The PDK used here is ASAP7 with modified .lib files: the timing, capacitance and power values were changed, while the .lef, .gds and wire RC files are unchanged. All results below are for the modified .lib, and differ from what the original PDK gives.

## config.mk

```make
export PLATFORM = asap7
export DESIGN_NAME = uart_transmitter_flat
export DESIGN_NICKNAME = d
export VERILOG_FILES = /design/src/rtl/uart_pkg.sv /design/src/rtl/uart_transmitter_if.sv /design/src/rtl/uart_transmitter.sv /design/src/flat_wrapper.sv
export SDC_FILE = /design/constraint.sdc
export NUM_CORES = 1
export LEC_CHECK = 0
export BUFFER_PORTS_ARGS = -buffer_cell BUFx2_ASAP7_75t_R
export CORE_ASPECT_RATIO = 1.2
export CORE_MARGIN = 1
export CORE_UTILIZATION = 59
export CORNER = TC
export CTS_CLUSTER_DIAMETER = 25
export DETAILED_ROUTE_END_ITERATION = 12
export GPL_TIMING_DRIVEN = 0
export PLACE_DENSITY_LB_ADDON = 0.05
export SETUP_SLACK_MARGIN = 10.0
export SYNTH_ARGS = -nofsm -noshare
export SYNTH_HDL_FRONTEND = slang
export SYNTH_SLANG_ARGS = --single-unit
export TC_NLDM_LIB_FILES = /design/modified/asap7sc7p5t_AO_RVT_TT_nldm_211120.lib /design/modified/asap7sc7p5t_INVBUF_RVT_TT_nldm_220122.lib /design/modified/asap7sc7p5t_OA_RVT_TT_nldm_211120.lib /design/modified/asap7sc7p5t_SIMPLE_RVT_TT_nldm_211120.lib /design/modified/asap7sc7p5t_SEQ_RVT_TT_nldm_220123.lib
```

## constraint.sdc

```tcl
# times in ps, capacitances in fF
create_clock -name sample_clk -period 370 [get_ports sample_clk]
set_input_delay 0 -clock sample_clk [delete_from_list [all_inputs] [get_ports sample_clk]]
set_output_delay 0 -clock sample_clk [all_outputs]
set_load 10 [all_outputs]
```

## src/rtl/uart_pkg.sv

```systemverilog
// uart_pkg: FSM state encoding and framing defaults shared by the UART transmitter and receiver.
package uart_pkg;

  typedef enum logic [2:0] {
    IDLE   = 3'd0,
    START  = 3'd1,
    DATA   = 3'd2,
    PARITY = 3'd3,
    STOP   = 3'd4
  } uart_state_e;

  localparam int unsigned UART_OVERSAMPLE = 16;
  localparam int unsigned UART_DATA_BITS  = 8;

endpackage

```

## src/rtl/uart_transmitter_if.sv

```systemverilog
// uart_transmitter_if: valid/ready byte handshake into the UART transmitter's holding register.
interface uart_transmitter_if #(
  parameter int unsigned DATA_BITS = 8
);
  logic [DATA_BITS-1:0] data_in;
  logic                 data_valid;
  logic                 ready;

  modport master (output data_in, output data_valid, input ready);
  modport slave  (input data_in, input data_valid, output ready);
endinterface

```

## src/rtl/uart_transmitter.sv

```systemverilog
// uart_transmitter: LSB-first serialiser with a one-entry holding register, OVERSAMPLE cycles per bit.
// Optional even-parity bit between data and stop bits when UART_TX_PARITY_EN is defined.
module uart_transmitter
  import uart_pkg::*;
#(
  parameter int unsigned DATA_BITS  = UART_DATA_BITS,
  parameter int unsigned OVERSAMPLE = UART_OVERSAMPLE,
  parameter int unsigned STOP_BITS  = 1
) (
  input  logic              sample_clk,
  input  logic              rstn,
  uart_transmitter_if.slave tx_if,
  output logic              serial_out,
  output logic              busy
);

  localparam int unsigned SCW = $clog2(OVERSAMPLE);
  localparam int unsigned BCW = $clog2(DATA_BITS) + 1;
  localparam logic [SCW-1:0] SAMPLE_LAST = SCW'(OVERSAMPLE - 1);
  localparam logic [BCW-1:0] DATA_LAST   = BCW'(DATA_BITS - 1);
  localparam logic [BCW-1:0] STOP_LAST   = BCW'(STOP_BITS - 1);

  uart_state_e          state, state_nxt;
  logic [SCW-1:0]       sample_cnt, sample_cnt_nxt;
  logic [BCW-1:0]       bit_cnt, bit_cnt_nxt;
  logic [DATA_BITS-1:0] shift_reg, shift_nxt;
  logic [DATA_BITS-1:0] hold_reg, hold_reg_nxt;
  logic                 hold_full, hold_full_nxt;
  logic                 bit_end;
  logic                 load;

  assign tx_if.ready = ~hold_full;
  assign busy        = (state != IDLE);
  assign bit_end     = (sample_cnt == SAMPLE_LAST);

  always_comb begin
    state_nxt      = state;
    sample_cnt_nxt = sample_cnt;
    bit_cnt_nxt    = bit_cnt;
    shift_nxt      = shift_reg;
    hold_reg_nxt   = hold_reg;
    hold_full_nxt  = hold_full;
    load           = 1'b0;

    if (tx_if.data_valid && !hold_full) begin
      hold_reg_nxt  = tx_if.data_in;
      hold_full_nxt = 1'b1;
    end

    if (state != IDLE) begin
      sample_cnt_nxt = bit_end ? '0 : sample_cnt + SCW'(1);
    end

    case (state)
      IDLE: begin
        if (hold_full) load = 1'b1;
      end
      START: begin
        if (bit_end) state_nxt = DATA;
      end
      DATA: begin
        if (bit_end) begin
          shift_nxt   = shift_reg >> 1;
          bit_cnt_nxt = bit_cnt + BCW'(1);
          if (bit_cnt == DATA_LAST) begin
            bit_cnt_nxt = '0;
`ifdef UART_TX_PARITY_EN
            state_nxt = PARITY;
`else
            state_nxt = STOP;
`endif
          end
        end
      end
`ifdef UART_TX_PARITY_EN
      PARITY: begin
        if (bit_end) state_nxt = STOP;
      end
`endif
      STOP: begin
        // bit_cnt is reused to count stop bit periods
        if (bit_end) begin
          if (bit_cnt == STOP_LAST) begin
            bit_cnt_nxt = '0;
            if (hold_full) load = 1'b1;
            else           state_nxt = IDLE;
          end else begin
            bit_cnt_nxt = bit_cnt + BCW'(1);
          end
        end
      end
      default: state_nxt = IDLE;
    endcase

    // Load has no accept to collide with: it only fires while hold_full is set.
    if (load) begin
      state_nxt      = START;
      shift_nxt      = hold_reg;
      hold_full_nxt  = 1'b0;
      sample_cnt_nxt = '0;
      bit_cnt_nxt    = '0;
    end
  end

  always_ff @(posedge sample_clk) begin
    if (!rstn) begin
      state      <= IDLE;
      sample_cnt <= '0;
      bit_cnt    <= '0;
      shift_reg  <= '0;
      hold_reg   <= '0;
      hold_full  <= 1'b0;
    end else begin
      state      <= state_nxt;
      sample_cnt <= sample_cnt_nxt;
      bit_cnt    <= bit_cnt_nxt;
      shift_reg  <= shift_nxt;
      hold_reg   <= hold_reg_nxt;
      hold_full  <= hold_full_nxt;
    end
  end

`ifdef UART_TX_PARITY_EN
  logic parity_reg;

  always_ff @(posedge sample_clk) begin
    if (!rstn) begin
      parity_reg <= 1'b0;
    end else if (load) begin
      parity_reg <= ^hold_reg;
    end
  end
`endif

  always_comb begin
    serial_out = 1'b1;
    case (state)
      START:   serial_out = 1'b0;
      DATA:    serial_out = shift_reg[0];
`ifdef UART_TX_PARITY_EN
      PARITY:  serial_out = parity_reg;
`endif
      default: serial_out = 1'b1;
    endcase
  end

endmodule
```

## src/flat_wrapper.sv

```systemverilog
// flat-port wrapper written by rule: the top's interface ports become plain ports
module uart_transmitter_flat import uart_pkg::*;
#(
  parameter int unsigned DATA_BITS  = UART_DATA_BITS,
  parameter int unsigned OVERSAMPLE = UART_OVERSAMPLE,
  parameter int unsigned STOP_BITS  = 1
)
  (sample_clk, rstn, serial_out, busy, tx_if_data_in, tx_if_data_valid, tx_if_ready);
  uart_transmitter_if #(.DATA_BITS(DATA_BITS)) tx_if_i ();
  input  logic sample_clk;
  input  logic rstn;
  output logic serial_out;
  output logic busy;
  input wire logic [$bits(tx_if_i.data_in)-1:0] tx_if_data_in;
  input wire logic [$bits(tx_if_i.data_valid)-1:0] tx_if_data_valid;
  output wire logic [$bits(tx_if_i.ready)-1:0] tx_if_ready;
  assign tx_if_i.data_in = tx_if_data_in;
  assign tx_if_i.data_valid = tx_if_data_valid;
  assign tx_if_ready = tx_if_i.ready;
  uart_transmitter #(.DATA_BITS(DATA_BITS), .OVERSAMPLE(OVERSAMPLE), .STOP_BITS(STOP_BITS)) u_core (.sample_clk(sample_clk), .rstn(rstn), .tx_if(tx_if_i), .serial_out(serial_out), .busy(busy));
endmodule
```

## asap7_excerpts/config.mk

```make
# Excerpt of asap7/config.mk
# The design's config.mk overrides what is set with ?=.
export DONT_USE_CELLS          = *x1p*_ASAP7* *xp*_ASAP7*
export DONT_USE_CELLS          += SDF* ICG*
export PLACE_DENSITY ?= 0.60
export MIN_ROUTING_LAYER       ?= M2
export MIN_CLK_ROUTING_LAYER   ?= M4
export MAX_ROUTING_LAYER       ?= M7
```

## asap7_excerpts/tech.lef

```lef
# Excerpt of asap7/lef/asap7_tech_1x_201209.lef
LAYER M2
  TYPE ROUTING ;
  DIRECTION HORIZONTAL ;
  WIDTH 0.018 ;
  PITCH 0.045 0.036 ;
END M2
LAYER M3
  TYPE ROUTING ;
  DIRECTION VERTICAL ;
  PITCH 0.036 ;
  WIDTH 0.018 ;
END M3
LAYER M4
  TYPE ROUTING ;
  DIRECTION HORIZONTAL ;
  PITCH 0.048 ;
  WIDTH 0.024 ;
END M4
LAYER M5
  TYPE ROUTING ;
  DIRECTION VERTICAL ;
  PITCH 0.048 ;
  WIDTH 0.024 ;
END M5
LAYER M6
  TYPE ROUTING ;
  DIRECTION HORIZONTAL ;
  PITCH 0.064 ;
  WIDTH 0.032 ;
END M6
LAYER M7
  TYPE ROUTING ;
  DIRECTION VERTICAL ;
  PITCH 0.064 ;
  WIDTH 0.032 ;
  TYPE ROUTING ;
  DIRECTION VERTICAL ;
END M7
# Excerpt of asap7/lef/asap7sc7p5t_28_R_1x_220121a.lef
SITE asap7sc7p5t
  CLASS CORE ;
  SIZE 0.054 BY 0.270 ;
END asap7sc7p5t
```

## asap7_excerpts/setRC.tcl

```tcl
# Excerpt of asap7/setRC.tcl
# Resistance in kohm and capacitance in fF, per um of wire. Final timing uses extracted values instead.
set_layer_rc -layer M2 -resistance 4.62311E-02 -capacitance 1.84542E-01
set_layer_rc -layer M3 -resistance 3.63251E-02 -capacitance 1.53955E-01
set_layer_rc -layer M4 -resistance 2.03083E-02 -capacitance 1.89434E-01
set_layer_rc -layer M5 -resistance 1.93005E-02 -capacitance 1.71593E-01
set_layer_rc -layer M6 -resistance 1.18619E-02 -capacitance 1.76146E-01
set_layer_rc -layer M7 -resistance 1.25311E-02 -capacitance 1.47030E-01
set_wire_rc -signal -resistance 3.23151E-02 -capacitance 1.73323E-01
set_wire_rc -clock -resistance 5.13971E-02 -capacitance 1.44549E-01
```

## asap7_excerpts/modified/cells.lib

```liberty
/* Modified .lib (not the original ASAP7 values) */
/* Excerpt of the modified library that the flow read. Cells: for some kinds of gate, the type with
   the most total area after synthesis of the first run. It also covers part of the worst setup path
   after layout of the first run. Some of that path's arcs have their delay table, with only the
   index points near the path's slews and loads. Of an arc's conditions, only those that set its
   delay on the path are kept. The other tables are samples, cut to their first index points. All
   files have the units and conditions of the first. Everything else is left out. */
/* /design/modified/asap7sc7p5t_AO_RVT_TT_nldm_211120.lib (modified) */
library (asap7sc7p5t_AO_RVT_TT_nldm_211120) {
  delay_model : table_lookup;
  capacitive_load_unit (1,ff);
  leakage_power_unit : "1pW";
  time_unit : "1ps";
  voltage_unit : "1V";
  input_threshold_pct_fall : 50;
  input_threshold_pct_rise : 50;
  nom_voltage : 0.7;
  output_threshold_pct_fall : 50;
  output_threshold_pct_rise : 50;
  slew_lower_threshold_pct_fall : 10;
  slew_lower_threshold_pct_rise : 10;
  slew_upper_threshold_pct_fall : 90;
  slew_upper_threshold_pct_rise : 90;
  lu_table_template (delay_template_7x7_x1) {
    variable_1 : input_net_transition;
    variable_2 : total_output_net_capacitance;
  }
  cell (AO21x1_ASAP7_75t_R) {
    area : 0.08748;
    leakage_power () {
      value : 197.773;
    }
    pin (Y) {
      direction : output;
      function : "(A1 * A2) + (B)";
      max_capacitance : 46.08;
      timing () {
        related_pin : "A1";
        timing_sense : positive_unate;
        timing_type : combinational;
        cell_rise (delay_template_7x7_x1) {
          index_1 ("5, 10, 20");
          index_2 ("0.72, 1.44, 2.88");
          values ( \
            "21.7088, 25.9696, 33.7121", \
            "23.1512, 27.41, 35.1454", \
            "25.8009, 30.0642, 37.8153" \
          );
        }
      }
    }
    pin (A1) {
      direction : input;
      capacitance : 0.405898;
    }
    pin (A2) {
      direction : input;
      capacitance : 0.416115;
    }
    pin (B) {
      direction : input;
      capacitance : 0.416638;
    }
  }
}
/* /design/modified/asap7sc7p5t_INVBUF_RVT_TT_nldm_220122.lib (modified) */
library (asap7sc7p5t_INVBUF_RVT_TT_nldm_211120) {
  lu_table_template (delay_template_7x7_x1) {
    variable_1 : input_net_transition;
    variable_2 : total_output_net_capacitance;
  }
  power_lut_template (power_template_7x7_x1) {
    variable_1 : input_transition_time;
    variable_2 : total_output_net_capacitance;
  }
  cell (BUFx2_ASAP7_75t_R) {
    area : 0.0729;
    leakage_power () {
      value : 182.811;
    }
    pin (Y) {
      direction : output;
      function : "A";
      max_capacitance : 92.16;
      timing () {
        related_pin : "A";
        timing_sense : positive_unate;
        timing_type : combinational;
        cell_rise (delay_template_7x7_x1) {
          index_1 ("10, 20, 40");
          index_2 ("1.44, 2.88");
          values ( \
            "15.9081, 18.6676", \
            "18.6545, 21.4326", \
            "23.2084, 26.0736" \
          );
        }
      }
      internal_power () {
        related_pin : "A";
        rise_power (power_template_7x7_x1) {
          index_1 ("5, 10, 20");
          index_2 ("1.44, 2.88");
          values ( \
            "0.248524, 0.260409", \
            "0.243312, 0.25421", \
            "0.232462, 0.239419" \
          );
        }
      }
    }
    pin (A) {
      direction : input;
      capacitance : 0.448794;
    }
  }
  cell (INVx1_ASAP7_75t_R) {
    area : 0.04374;
    leakage_power () {
      value : 67.018;
    }
    pin (Y) {
      direction : output;
      function : "!A";
      max_capacitance : 46.08;
      timing () {
        related_pin : "A";
        timing_sense : negative_unate;
        timing_type : combinational;
        cell_rise (delay_template_7x7_x1) {
          index_1 ("5, 10");
          index_2 ("0.72, 1.44, 2.88");
          values ( \
            "8.70301, 12.4, 19.6251", \
            "10.9612, 14.636, 21.8143" \
          );
        }
      }
    }
    pin (A) {
      direction : input;
      capacitance : 0.582732;
    }
  }
}
/* /design/modified/asap7sc7p5t_OA_RVT_TT_nldm_211120.lib (modified) */
library (asap7sc7p5t_OA_RVT_TT_nldm_211120) {
  lu_table_template (delay_template_7x7_x1) {
    variable_1 : input_net_transition;
    variable_2 : total_output_net_capacitance;
  }
  power_lut_template (power_template_7x7_x1) {
    variable_1 : input_transition_time;
    variable_2 : total_output_net_capacitance;
  }
  cell (OA211x2_ASAP7_75t_R) {
    area : 0.11664;
    leakage_power () {
      value : 245.591;
    }
    pin (Y) {
      direction : output;
      function : "(A1 * B * C) + (A2 * B * C)";
      max_capacitance : 92.16;
      timing () {
        related_pin : "A1";
        timing_sense : positive_unate;
        timing_type : combinational;
        cell_rise (delay_template_7x7_x1) {
          index_1 ("5, 10, 20");
          index_2 ("1.44, 2.88");
          values ( \
            "26.5702, 30.7987", \
            "27.9933, 32.2271", \
            "31.1193, 35.3378" \
          );
        }
      }
      internal_power () {
        related_pin : "C";
        when : "(!A1 * A2 * B)";
        rise_power (power_template_7x7_x1) {
          index_1 ("5, 10, 20");
          index_2 ("1.44, 2.88");
          values ( \
            "0.235362, 0.243093", \
            "0.232897, 0.240802", \
            "0.231141, 0.23844" \
          );
        }
      }
    }
    pin (A1) {
      direction : input;
      capacitance : 0.419759;
    }
    pin (A2) {
      direction : input;
      capacitance : 0.444541;
    }
    pin (B) {
      direction : input;
      capacitance : 0.338678;
    }
    pin (C) {
      direction : input;
      capacitance : 0.34783;
    }
  }
}
/* /design/modified/asap7sc7p5t_SIMPLE_RVT_TT_nldm_211120.lib (modified) */
library (asap7sc7p5t_SIMPLE_RVT_TT_nldm_211120) {
  lu_table_template (delay_template_7x7_x1) {
    variable_1 : input_net_transition;
    variable_2 : total_output_net_capacitance;
  }
  cell (AND3x1_ASAP7_75t_R) {
    area : 0.08748;
    pin (Y) {
      direction : output;
      function : "(A * B * C)";
      max_capacitance : 46.08;
      timing () {
        related_pin : "C";
        timing_sense : positive_unate;
        timing_type : combinational;
        cell_rise (delay_template_7x7_x1) {
          index_1 ("10, 20");
          index_2 ("0.72, 1.44");
          values ( \
            "22.8273, 26.3451", \
            "24.4737, 27.9822" \
          );
        }
      }
    }
    pin (A) {
      direction : input;
      capacitance : 0.442316;
    }
    pin (B) {
      direction : input;
      capacitance : 0.414761;
    }
    pin (C) {
      direction : input;
      capacitance : 0.414217;
    }
  }
  cell (AND4x1_ASAP7_75t_R) {
    area : 0.10206;
    leakage_power () {
      value : 84.7576;
    }
    pin (Y) {
      direction : output;
      function : "(A * B * C * D)";
      max_capacitance : 46.08;
    }
    pin (A) {
      direction : input;
      capacitance : 0.445965;
    }
    pin (B) {
      direction : input;
      capacitance : 0.414391;
    }
    pin (C) {
      direction : input;
      capacitance : 0.411978;
    }
    pin (D) {
      direction : input;
      capacitance : 0.425834;
    }
  }
  cell (NAND2x1_ASAP7_75t_R) {
    area : 0.08748;
    leakage_power () {
      value : 129.554;
    }
    pin (Y) {
      direction : output;
      function : "(!A) + (!B)";
      max_capacitance : 46.08;
      timing () {
        related_pin : "A";
        timing_sense : negative_unate;
        timing_type : combinational;
        cell_rise (delay_template_7x7_x1) {
          index_1 ("5, 10");
          index_2 ("0.72, 1.44, 2.88");
          values ( \
            "8.82053, 11.3401, 16.2544", \
            "10.2786, 12.8809, 17.7788" \
          );
        }
      }
    }
    pin (A) {
      direction : input;
      capacitance : 0.940674;
    }
    pin (B) {
      direction : input;
      capacitance : 0.940814;
    }
  }
  cell (NOR2x1_ASAP7_75t_R) {
    area : 0.08748;
    leakage_power () {
      value : 107.502;
    }
    pin (Y) {
      direction : output;
      function : "(!A * !B)";
      max_capacitance : 46.08;
      timing () {
        related_pin : "A";
        timing_sense : negative_unate;
        timing_type : combinational;
        cell_rise (delay_template_7x7_x1) {
          index_1 ("5, 10, 20");
          index_2 ("0.72, 1.44");
          values ( \
            "8.45149, 11.0064", \
            "9.82071, 12.3957", \
            "11.9946, 14.86" \
          );
        }
      }
    }
    pin (A) {
      direction : input;
      capacitance : 0.690938;
    }
    pin (B) {
      direction : input;
      capacitance : 0.701854;
    }
  }
  cell (OR4x1_ASAP7_75t_R) {
    area : 0.10206;
    pin (Y) {
      direction : output;
      function : "(A) + (B) + (C) + (D)";
      max_capacitance : 46.08;
      timing () {
        related_pin : "A";
        timing_sense : positive_unate;
        timing_type : combinational;
        cell_fall (delay_template_7x7_x1) {
          index_1 ("10, 20, 40, 80");
          index_2 ("0.72, 1.44, 2.88");
          values ( \
            "43.6095, 49.0629, 57.9211", \
            "46.732, 52.1974, 61.0205", \
            "54.4136, 59.8404, 68.5945", \
            "66.1194, 71.696, 81.0388" \
          );
        }
      }
    }
    pin (A) {
      direction : input;
      capacitance : 0.399437;
    }
    pin (B) {
      direction : input;
      capacitance : 0.369743;
    }
    pin (C) {
      direction : input;
      capacitance : 0.367011;
    }
    pin (D) {
      direction : input;
      capacitance : 0.380045;
    }
  }
  cell (OR5x1_ASAP7_75t_R) {
    area : 0.11664;
    leakage_power () {
      value : 89.8819;
    }
    pin (Y) {
      direction : output;
      function : "(A) + (B) + (C) + (D) + (E)";
      max_capacitance : 46.08;
    }
    pin (A) {
      direction : input;
      capacitance : 0.346163;
    }
    pin (B) {
      direction : input;
      capacitance : 0.314677;
    }
    pin (C) {
      direction : input;
      capacitance : 0.313564;
    }
    pin (D) {
      direction : input;
      capacitance : 0.313986;
    }
    pin (E) {
      direction : input;
      capacitance : 0.338982;
    }
  }
  cell (XOR2x2_ASAP7_75t_R) {
    area : 0.16038;
    leakage_power () {
      value : 356.55;
    }
    pin (Y) {
      direction : output;
      function : "(A * !B) + (!A * B)";
      max_capacitance : 92.16;
      timing () {
        related_pin : "B";
        timing_sense : negative_unate;
        timing_type : combinational;
        when : "A";
        cell_rise (delay_template_7x7_x1) {
          index_1 ("20, 40, 80");
          index_2 ("1.44, 2.88, 5.76");
          values ( \
            "45.2873, 49.8354, 57.6464", \
            "52.3388, 56.9659, 64.7719", \
            "62.4019, 66.9475, 74.7476" \
          );
        }
      }
    }
    pin (A) {
      direction : input;
      capacitance : 0.764295;
    }
    pin (B) {
      direction : input;
      capacitance : 0.806786;
    }
  }
}
/* /design/modified/asap7sc7p5t_SEQ_RVT_TT_nldm_220123.lib (modified) */
library (asap7sc7p5t_SEQ_RVT_TT_nldm_220123) {
  lu_table_template (delay_template_7x7) {
    variable_1 : input_net_transition;
    variable_2 : total_output_net_capacitance;
  }
  power_lut_template (passive_power_template_7x1) {
    variable_1 : input_transition_time;
  }
  cell (DFFHQNx1_ASAP7_75t_R) {
    area : 0.2916;
    leakage_power () {
      value : 312.442;
    }
    pin (QN) {
      direction : output;
      function : "IQN";
      max_capacitance : 46.08;
      timing () {
        related_pin : "CLK";
        timing_sense : non_unate;
        timing_type : rising_edge;
        cell_fall (delay_template_7x7) {
          index_1 ("20, 40");
          index_2 ("1.44, 2.88, 5.76, 11.52");
          values ( \
            "43.3987, 49.8844, 59.5796, 75.6739", \
            "47.7897, 54.274, 63.9709, 80.0771" \
          );
        }
      }
    }
    pin (CLK) {
      direction : input;
      capacitance : 0.479483;
      internal_power () {
        when : "(!D * !QN)";
        fall_power (passive_power_template_7x1) {
          index_1 ("5, 10, 20");
          values ( \
            "0.625482, 0.621741, 0.615312" \
          );
        }
      }
    }
    pin (D) {
      direction : input;
      capacitance : 0.56441;
    }
    ff (IQN,IQNN) {
      clocked_on : "CLK";
      next_state : "!D";
    }
  }
}
```

Results with the modified .lib:
Use of the excerpt's cells after synthesis of the first run
Instances and area: DFFHQNx1 (count 28, total area 8.165 sq um); OA211x2 (count 18, total area 2.100 sq um); BUFx2 (count 26, total area 1.895 sq um); AND4x1 (count 13, total area 1.327 sq um); NAND2x1 (count 13, total area 1.137 sq um); OR5x1 (count 9, total area 1.050 sq um); INVx1 (count 23, total area 1.006 sq um); AO21x1 (count 9, total area 0.787 sq um); AND3x1 (count 7, total area 0.612 sq um); XOR2x2 (count 3, total area 0.481 sq um); OR4x1 (count 4, total area 0.408 sq um); NOR2x1 (count 4, total area 0.350 sq um); types not in the excerpt (15) (count 29, total area 3.208 sq um); total (count 186, total area 22.526 sq um).

Worst setup path after layout of the first run, arc by arc
Loads are pin plus wire capacitance. Wire resistance can move a delay away from a plain table lookup.

Path kind: register -> register. Launch clock arrival: 42.2 ps.

Arc by arc: DFFHQNx1 (pins CLK to QN, edges rise to fall, wire delay to the input 0.0 ps, input slew 39.2 ps, fanout 6, load 4.22 fF, cell delay 58.4 ps, output arrival 100.6 ps); OR4x1 (pins A to Y, edges fall to fall, wire delay to the input 0.4 ps, input slew 35.5 ps, fanout 4, load 2.44 fF, cell delay 64.1 ps, output arrival 165.1 ps); OR5x1 (pins D to Y, edges fall to fall, wire delay to the input 0.1 ps, input slew 35.7 ps, fanout 3, load 2.14 fF, cell delay 78.6 ps, output arrival 243.8 ps); XOR2x2 (pins B to Y, edges fall to rise, wire delay to the input 0.2 ps, input slew 36.3 ps, fanout 1, load 0.54 fF, cell delay 48.2 ps, output arrival 292.2 ps); AND3x1 (pins C to Y, edges rise to rise, wire delay to the input 0.0 ps, input slew 10.9 ps, fanout 1, load 0.52 fF, cell delay 22.0 ps, output arrival 314.2 ps); BUFx2 (pins A to Y, edges rise to rise, wire delay to the input 0.0 ps, input slew 10.5 ps, fanout 1, load 0.92 fF, cell delay 15.0 ps, output arrival 329.3 ps).

Arrival: 329.4 ps. Required time: 407.5 ps. Path slack: 78.1 ps.

Results with the modified .lib:
==> results of run 1 <==
==> kinds of logic after synthesis <==
kind of cell,after synthesis,share of synthesized area (%)
and+or+nand+nor,61,26.6
DFF,28,36.2
buffers and inverters,59,17.0
xor gates and xnor gates,4,2.85
AOI/OAI and AO/OA,34,17.3
==> critical path, cell delays in order, from the launching register on <==
cell and delay [ps]:
DFFHQNx1 58, OR4x1 64, OR5x1 79, XOR2x2 48
AND3x1 22, BUFx2 15
==> report_power, final <==
part	switching, uW	internal, uW	total [uW]
clock network	26.6	22.2	48.9
registers	3.32	103	106
logic	14.8	22.9	37.8
total	44.8	148	193
==> metrics by stage <==
stage | instance area, um2 | hold slack, ps | setup WS [ps] | power, uW | util (%)
6_report | 25.9 | 10.7 | 78.1 | 193 | 71.8
5_1_grt | 25.9 | 9.21 | 63.1 | 197 | 71.8
4_1_cts | 25.9 | 10.6 | 79.1 | 194 | 71.8
3_5_place_dp | 24.9 | 49.8 | 84.0 | 147 | 69.0
3_3_place_gp | 24.9 | 49.6 | 87.3 | 146 | 69.0
2_1_floorplan | 22.5 | 35.6 | 101 | 140 | -
==> repair_timing <==
item	4_1_cts	5_1_grt
hold buffers	9	0
endpoints found under the setup margin	0	0
endpoints found under the hold margin	9	0
==> cell type report <==
cell class / instances / share of cell area, %
multi-input cells: 99 / 40.7
flip-flops and latches: 28 / 31.5
repair buffers: 22 / 6.19
clock buffers: 4 / 1.41
plain buffers: 36 / 10.9
well taps: 48 / 5.41
inverters: 23 / 3.89
==> metal layers <==
metal | GRT usage (%) | wire length, um
M2 | 15.0 | 130
M3 | 16.2 | 197
M4 | 1.73 | 28
M5 | 2.04 | 8
M6 | 0 | 0
M7 | 0 | 0
==> worst min path at each step <==
| stage | startpoint | to | cells after the start |
|---|---|---|---|
| final | tx_if_data_in[6] | u_core.hold_reg[6]$_SDFFE_PN0P_ | 4 |
| after global routing | tx_if_data_in[7] | u_core.hold_reg[7]$_SDFFE_PN0P_ | 4 |
| after CTS | tx_if_data_in[7] | u_core.hold_reg[7]$_SDFFE_PN0P_ | 4 |
| after detailed placement | tx_if_data_in[6] | u_core.hold_reg[6]$_SDFFE_PN0P_ | 3 |
| after global placement | tx_if_data_in[2] | u_core.hold_reg[2]$_SDFFE_PN0P_ | 3 |
| after floorplan | tx_if_data_valid | u_core.hold_full$_SDFFE_PP0P_ | 2 |
==> layout by cell type, fill, tap and decap left out, drive strengths merged, types with 2 or more instances in the layout <==
cell and count:
AND2 3, NOR2 4, OR3 3, AND3 7, INV 23, NAND2 14, AO32 2, DFFHQN 28
XOR2 3, OR5 9, AO21 9, AND4 15, OR4 4, BUF 62, OA211 18
==> impl_metrics.json, run 1 <==
{
  "outcome": "finished, final reports clean",
  "leakage_uw": 0.0327,
  "start_util_pct": 62.5,
  "cts_tree": "done",
  "grt_max_degree": 16,
  "min_period_over_period_pct": 78.9,
  "cts_buffers": 3,
  "tns_ps": 0,
  "drt_iter0_drc": 48,
  "routed_wl_um": 364,
  "reg2reg_setup_slack_ps": 78,
  "grt_first_pass_wirelength_um": 657,
  "r2r_cells": 5,
  "setup_violations": 0,
  "period_minus_slack_ps": 292,
  "fillers": 195,
  "max_cap_viol_count": 0,
  "ys_top_cells_by_area": "DFFHQNx1 (36%), OA211x2 (9.3%), BUFx2 (8.4%)",
  "max_slew_margin_pct": 81.6,
  "setup.worst_path.class": "reg -> reg",
  "end_kind": "flop",
  "hp-class": "in -> reg",
  "yosysMostFrequentCell": "DFFHQNx1",
  "arrival_ps": 329,
  "setup.worst_path.end": "u_core.bit_cnt[2]$_SDFFE_PP0P_",
  "vias_per_cell": 6.25,
  "synth_common_cells": "DFFHQNx1 (28), BUFx2 (26), INVx1 (23)",
  "grt_use_total_pct": 7.28,
  "synthFlopType": "DFFHQNx1",
  "p_per_area_mw_per_mm2": 7450,
  "finalNonFillerCells": 260,
  "nNetsFinal": 224,
  "reg2reg_to": "u_core.bit_cnt[2]$_SDFFE_PP0P_",
  "final_antenna_net_count": 0,
  "synth_top_area_cell": "DFFHQNx1",
  "portBuffers": 13,
  "syn2layout_area_growth_pct": 15.0,
  "coreArea_um2": 36.0,
  "syn-instance-count": 186,
  "syn_area_um2": 22.5,
  "clock_latency_ps": 43,
  "drv_slew": 0,
  "async_reset_ff_share_pct": 0,
  "clock-sinks": 28,
  "ys_types": 27,
  "dieArea_um2": 67.0,
  "synth_warnings": 1,
  "vias": 1625,
  "fmax_ghz": 3.43,
  "synth.avg_cell_area_um2": 0.121,
  "drive_gt1_share_pct": 43.9,
  "clockBufferDepth": 2,
  "gp_congestion": 0.489,
  "rows": 24,
  "seq_area_frac_synth_pct": 36.2,
  "yosysTopAreaCellShare_pct": 36.2,
  "r2r_start": "u_core.sample_cnt[0]$_SDFFE_PP0P_",
  "dpl.cell_count": 247,
  "worst_pin_slew_ps": 58.9,
  "clk_pin_slew_worst_paths_ps": 40,
  "critPathMaxFanout": 6,
  "ctsResizeCount": 0,
  "grt-ovfl-total": 0,
  "finalClockSkew_ps": 3.81,
  "drt_first_pass_iters": 2,
  "htree_levels": 1,
  "place_hpwl_um": 283,
  "worstSetupStartpointType": "flop",
  "ff_latch_area_um2": 8.16,
  "dieWidth_um": 7.64,
  "io_pins": 14,
  "multi_input_area_um2": 10.5,
  "routedWlPerCell_um": 1.40,
  "rsz0062_at_grt": "no",
  "crit_start": "u_core.sample_cnt[0]$_SDFFE_PP0P_",
  "cts-root-buf": "BUFx2",
  "required_ps": 407,
  "peakVddDrop_mv": 5.07,
  "grt_pass1_vias": 1646,
  "drc": 0,
  "syn_nets": 197,
  "n_antenna_cell": 0,
  "die_h_um": 8.77,
  "ys_ff_latch": 28,
  "cts_setup_buffers": 0,
  "hold_viol_final": 0
}
(Power assumes the default switching activity.)
==> run 2: changes to the inputs <==
- CORE_UTILIZATION: 59 -> 53
- clock period: 370 -> 268 ps (I/O delays scaled with it)
Results with the modified .lib:
==> run 2 against run 1 <==
First-iteration DRC count down 79%; non-clock buffer count down 4; largest power group unchanged; wire length up 8.8%; combinational power up 37%; total power up 38%; highest routed layer unchanged; critical endpoint unchanged.
==> impl_metrics.json, run 2 (same netlist as run 1, synthesis figures left out) <==
{
  "p_comb_share_pct": 19.5,
  "dr_wl_m3_um": 207,
  "critPathMaxFanout": 5,
  "hold_ws_ps": 10.7,
  "required_ps": 305,
  "setup.worst_path.class": "reg -> reg",
  "grt-ovfl-total": 0,
  "fin_ws_ps": 0.456,
  "outcome": "finished, final reports clean",
  "post_dp_cell_area_um2": 25.0,
  "max_cap_viol_count": 0,
  "dieWidth_um": 7.95,
  "nNetsFinal": 220,
  "cts-root-buf": "BUFx2",
  "max_stage_delay_ps": 77,
  "stdcell_area_um2": 25.9,
  "min_period_over_period_pct": 99.8,
  "vias": 1667,
  "dr_wl_m4_um": 32,
  "portBuffers": 13,
  "p_int_uw": 203,
  "vias_per_cell": 6.41,
  "arrival_ps": 304,
  "post-place-ws_ps": -20.8,
  "end_kind": "flop",
  "drc": 0,
  "layout_common_cells": "BUFx2 (44), DFFHQNx1 (28), INVx1 (23), OA211x2 (18)",
  "drive_gt1_share_pct": 42.8,
  "path_cells": "OR4x1 -> OR5x1 -> XOR2x2 -> AND3x1",
  "rows": 26,
  "routed_wl_um": 396,
  "peakVddDrop_mv": 5.46,
  "cts_tree": "done",
  "power_uw": 266,
  "setup_violations": 0,
  "finalClockSkew_ps": 4.52,
  "hold_viol_final": 0,
  "rsz0062_at_grt": "yes",
  "p_seq_share_pct": 54.9,
  "grt_pass1_vias": 1629,
  "p_sw_share_pct": 23.5,
  "cts_buffers": 3,
  "io_pins": 14,
  "p_per_area_mw_per_mm2": 10300,
  "worst_pin_slew_ps": 62.7,
  "fmax_ghz": 3.74,
  "max_slew_margin_pct": 80.4,
  "wl_m2_um": 147,
  "grt_first_pass_wirelength_um": 692,
  "syn2layout_area_growth_pct": 14.9,
  "grt_max_degree": 16,
  "layout_commonest_cell": "BUFx2",
  "hp-class": "in -> reg",
  "htree_levels": 1,
  "place_hpwl_um": 284,
  "drt_first_pass_iters": 3,
  "final_antenna_net_count": 0,
  "grt_use_total_pct": 7.20,
  "clockBufferDepth": 2,
  "tns_ps": 0,
  "n_antenna_cell": 0,
  "coreArea_um2": 41.3,
  "routedWlPerCell_um": 1.52,
  "crit_slowest_cell": "OR5x1",
  "die_h_um": 9.14,
  "period_minus_slack_ps": 268,
  "drt_iter0_drc": 10,
  "p_switching_uw": 62.5,
  "leakage_uw": 0.0331,
  "clk_pin_slew_worst_paths_ps": 41,
  "gp_congestion": 0.501,
  "worstSetupStartpointType": "flop",
  "dieArea_um2": 72.7,
  "start_util_pct": 54.5,
  "pwr-share-clk_pct": 25.6,
  "clock-sinks": 28,
  "drv_slew": 0,
  "clock_latency_ps": 43
}
run 2: worst paths after layout:
path,from,to,slack [ps],depth (start not counted)
max,u_core.sample_cnt[3]$_SDFFE_PP0P_,u_core.bit_cnt[2]$_SDFFE_PP0P_,0.5,4
min reg2reg,u_core.bit_cnt[1]$_SDFFE_PP0P_,u_core.bit_cnt[1]$_SDFFE_PP0P_,56,2
min,tx_if_data_in[4],u_core.hold_reg[4]$_SDFFE_PN0P_,11,4
max reg2reg,u_core.sample_cnt[3]$_SDFFE_PP0P_,u_core.bit_cnt[2]$_SDFFE_PP0P_,0.5,4
run 2: layer usage:
| layer | track usage, % | share of wire (%) | up-vias |
|---|---|---|---|
| M4 | 1.91 | 8.1 | 11 |
| M7 | 0 | 0 | - |
| M5 | 1.81 | 2.3 | 0 |
| M1 | - | - | 679 |
| M3 | 14.8 | 52 | 88 |
| M6 | 0 | 0 | 0 |
| M2 | 16.2 | 37 | 889 |
run 2: worst max-delay path: cells and delay by family, from the launching register on:
| family | cells | cell delay, ps |
|---|---|---|
| xor gates and xnor gates | 1 | 45 |
| DFF | 1 | 47 |
| and+or+nand+nor | 3 | 169 |
run 2: layout make-up:
type                    instances  area [um2]
flip-flops and latches         28        8.16
well taps                      52        1.52
inverters                      23        1.01
plain buffers                  23        1.79
fillers                       236        15.4
repair buffers                 31        2.51
clock buffers                   4       0.365
multi-input cells              99        10.5
run 2: timing repair:
action                                  CTS  global route
setup buffers                             7             1
endpoints found under the setup margin   14            14
hold buffers                              9             0
endpoints found under the hold margin     9             0
pin swaps                                29            17
resized for setup                         5             0
cloned                                    1             0
run 2: power groups by stage:
| stage | Sequential, uW | Combinational [uW] | Clock (uW) |
|---|---|---|---|
| final | 146 | 51.8 | 68.0 |
| after floorplan | 154 | 39.6 | 0 |
| after global placement | 153 | 49.0 | 0 |
| after detailed placement | 153 | 49.6 | 0 |
| after global routing | 146 | 53.9 | 72.0 |
| after CTS | 146 | 52.5 | 68.7 |
run 2: per-stage QoR:
stage,util (%),std cells
2_1_floorplan,-,186
3_3_place_gp,60.5,251
3_5_place_dp,60.5,251
4_1_cts,62.8,261
5_1_grt,62.6,260
6_report,62.6,260
==> run 3: changes to the inputs <==
- clock period: 268 -> 240 ps (I/O delays scaled with it)
Results with the modified .lib:
==> run 3 against run 2 <==
The flow now finishes with violations (negative setup slack); non-clock buffer count grew 2; maximum frequency fell by 0.41%; sequential cell count did not move; clock power up 11%; sequential share of layout area fell by 0.46 points; combinational power rose by 19%; total power increased by 13%; worst hold slack better by 0.33 ps; wire length up 3.5%; final area increased by 1.5%; sequential power rose by 12%; register-to-register slack worse by 29 ps.
==> impl_metrics.json, run 3 (same netlist as run 1, synthesis figures left out) <==
{
  "drive_gt1_share_pct": 44.8,
  "dieWidth_um": 7.95,
  "place_hpwl_um": 295,
  "worstSetupStartpointType": "flop",
  "p_per_area_mw_per_mm2": 11500,
  "grt_use_total_pct": 7.45,
  "critPathMaxFanout": 4,
  "gr-usage-m4_pct": 1.85,
  "clock_latency_ps": 44,
  "drt_iter0_drc": 36,
  "grt_pass1_vias": 1635,
  "rsz0062_at_grt": "yes",
  "violations": "negative setup slack",
  "htree_levels": 1,
  "utilization_pct": 63.5,
  "layout_common_cells": "BUFx2 (40), DFFHQNx1 (28), INVx1 (22), OA211x2 (18), BUFx3 (15)",
  "finalNonFillerCells": 262,
  "min_period_over_period_pct": 112,
  "dieArea_um2": 72.7,
  "grt-ovfl-total": 0,
  "peakVddDrop_mv": 5.79,
  "drc": 0,
  "end_kind": "flop",
  "stdcell_area_um2": 26.3,
  "finalClockSkew_ps": 4.86,
  "clk_pin_slew_worst_paths_ps": 41,
  "leakage_uw": 0.0341,
  "hold_viol_final": 0,
  "hp-class": "in -> reg",
  "max_slew_margin_pct": 80.4,
  "rows": 26,
  "grt_max_degree": 16,
  "max_cap_viol_count": 0,
  "path_cells": "OR4x1 -> OR5x1 -> XOR2x2 -> AND3x1",
  "crit_slowest_cell": "OR5x1",
  "arrival_ps": 306,
  "grt-busiest-layer": "M2",
  "portBuffers": 13,
  "nNetsFinal": 222,
  "cts_buffers": 3,
  "vias": 1666,
  "cts_tree": "done",
  "n_antenna_cell": 0,
  "syn2layout_area_growth_pct": 16.6,
  "vias_per_cell": 6.36,
  "required_ps": 277,
  "drv_slew": 0,
  "coreArea_um2": 41.3,
  "start_util_pct": 54.5,
  "dpl.cell_count": 251,
  "clockBufferDepth": 2,
  "period_minus_slack_ps": 269,
  "die_h_um": 9.14,
  "fmax_ghz": 3.72,
  "setup_violations": 14,
  "cts-root-buf": "BUFx2",
  "power_uw": 301,
  "io_pins": 14,
  "grt_first_pass_wirelength_um": 709,
  "layout_commonest_cell": "BUFx2",
  "drt_first_pass_iters": 3,
  "max_stage_delay_ps": 79,
  "gp_congestion": 0.520,
  "routed_wl_um": 410,
  "worst_pin_slew_ps": 62.6,
  "fin_ws_ps": -28.7,
  "clock-sinks": 28,
  "hold_ws_ps": 11.0,
  "final_antenna_net_count": 0,
  "grt_use_m3_pct": 15.5,
  "globalRoutem2Util_pct": 16.7,
  "post_dp_cell_area_um2": 25.0,
  "outcome": "finished, violations left",
  "routedWlPerCell_um": 1.56,
  "setup.worst_path.class": "reg -> reg"
}
-- run 3: changes by cell type in the layout (fill, tap and decap cells not counted) --
cell    previous run  this run
AND3x1             7         6
AND3x2             0         1
BUFx2             44        40
BUFx3             10        15
BUFx6f             4         5
INVx1             23        22
INVx2              0         1
NOR2x1             4         3
NOR2x2             0         1
-- run 3: metrics by stage --
| step | setup TNS, ps | setup slack [ps] |
|---|---|---|
| after floorplan | -244 | -28.7 |
| after global placement | -477 | -45.9 |
| after detailed placement | -485 | -47.0 |
| after CTS | -224 | -25.9 |
| after global routing | -336 | -33.9 |
| final | -251 | -28.7 |
-- run 3: worst paths after layout --
kind	startpoint	endpoint	slack, ps	cells past startpoint
max	u_core.sample_cnt[2]$_SDFFE_PP0P_	u_core.bit_cnt[2]$_SDFFE_PP0P_	-29	4
max reg2reg	u_core.sample_cnt[2]$_SDFFE_PP0P_	u_core.bit_cnt[2]$_SDFFE_PP0P_	-29	4
min reg2reg	u_core.bit_cnt[1]$_SDFFE_PP0P_	u_core.bit_cnt[1]$_SDFFE_PP0P_	54	2
min	tx_if_data_in[7]	u_core.hold_reg[7]$_SDFFE_PN0P_	11	4
-- run 3: routing by layer --
| metal | share of wire (%) | routed length, um | vias up |
|---|---|---|---|
| M6 | 0 | 0 | 0 |
| M1 | - | - | 683 |
| M3 | 53 | 218 | 78 |
| M2 | 38 | 155 | 894 |
| M7 | 0 | 0 | - |
| M4 | 6.6 | 27 | 11 |
| M5 | 2.2 | 9 | 0 |
-- run 3: cell type report --
class	instances	area, um2
tap	52	1.52
inverter	23	1.02
sequential	28	8.16
buffer	22	1.75
timing repair buffer	34	2.84
fill	222	15.1
multi-input combinational	99	10.6
clock buffer	4	0.365
-- run 3: where the power goes --
part / total [uW] / internal, uW / switching (uW)
clock: 75.7 / 34.3 / 41.5
combinational: 61.9 / 37.2 / 24.6
sequential: 163 / 159 / 4.52
-- run 3: worst max-delay path, delay by kind of cell, from the launching register on --
kind,cells,cell delay (ps)
XOR/XNOR,1,47
AND/OR/NAND/NOR,3,168
flip-flops,1,47
-- run 3: timing repair --
action	4_1_cts	5_1_grt
hold endpoints to repair	9	0
hold buffers	9	0
setup buffers	11	1
resized for setup	6	2
setup endpoints to repair	19	16
pin swaps	30	19
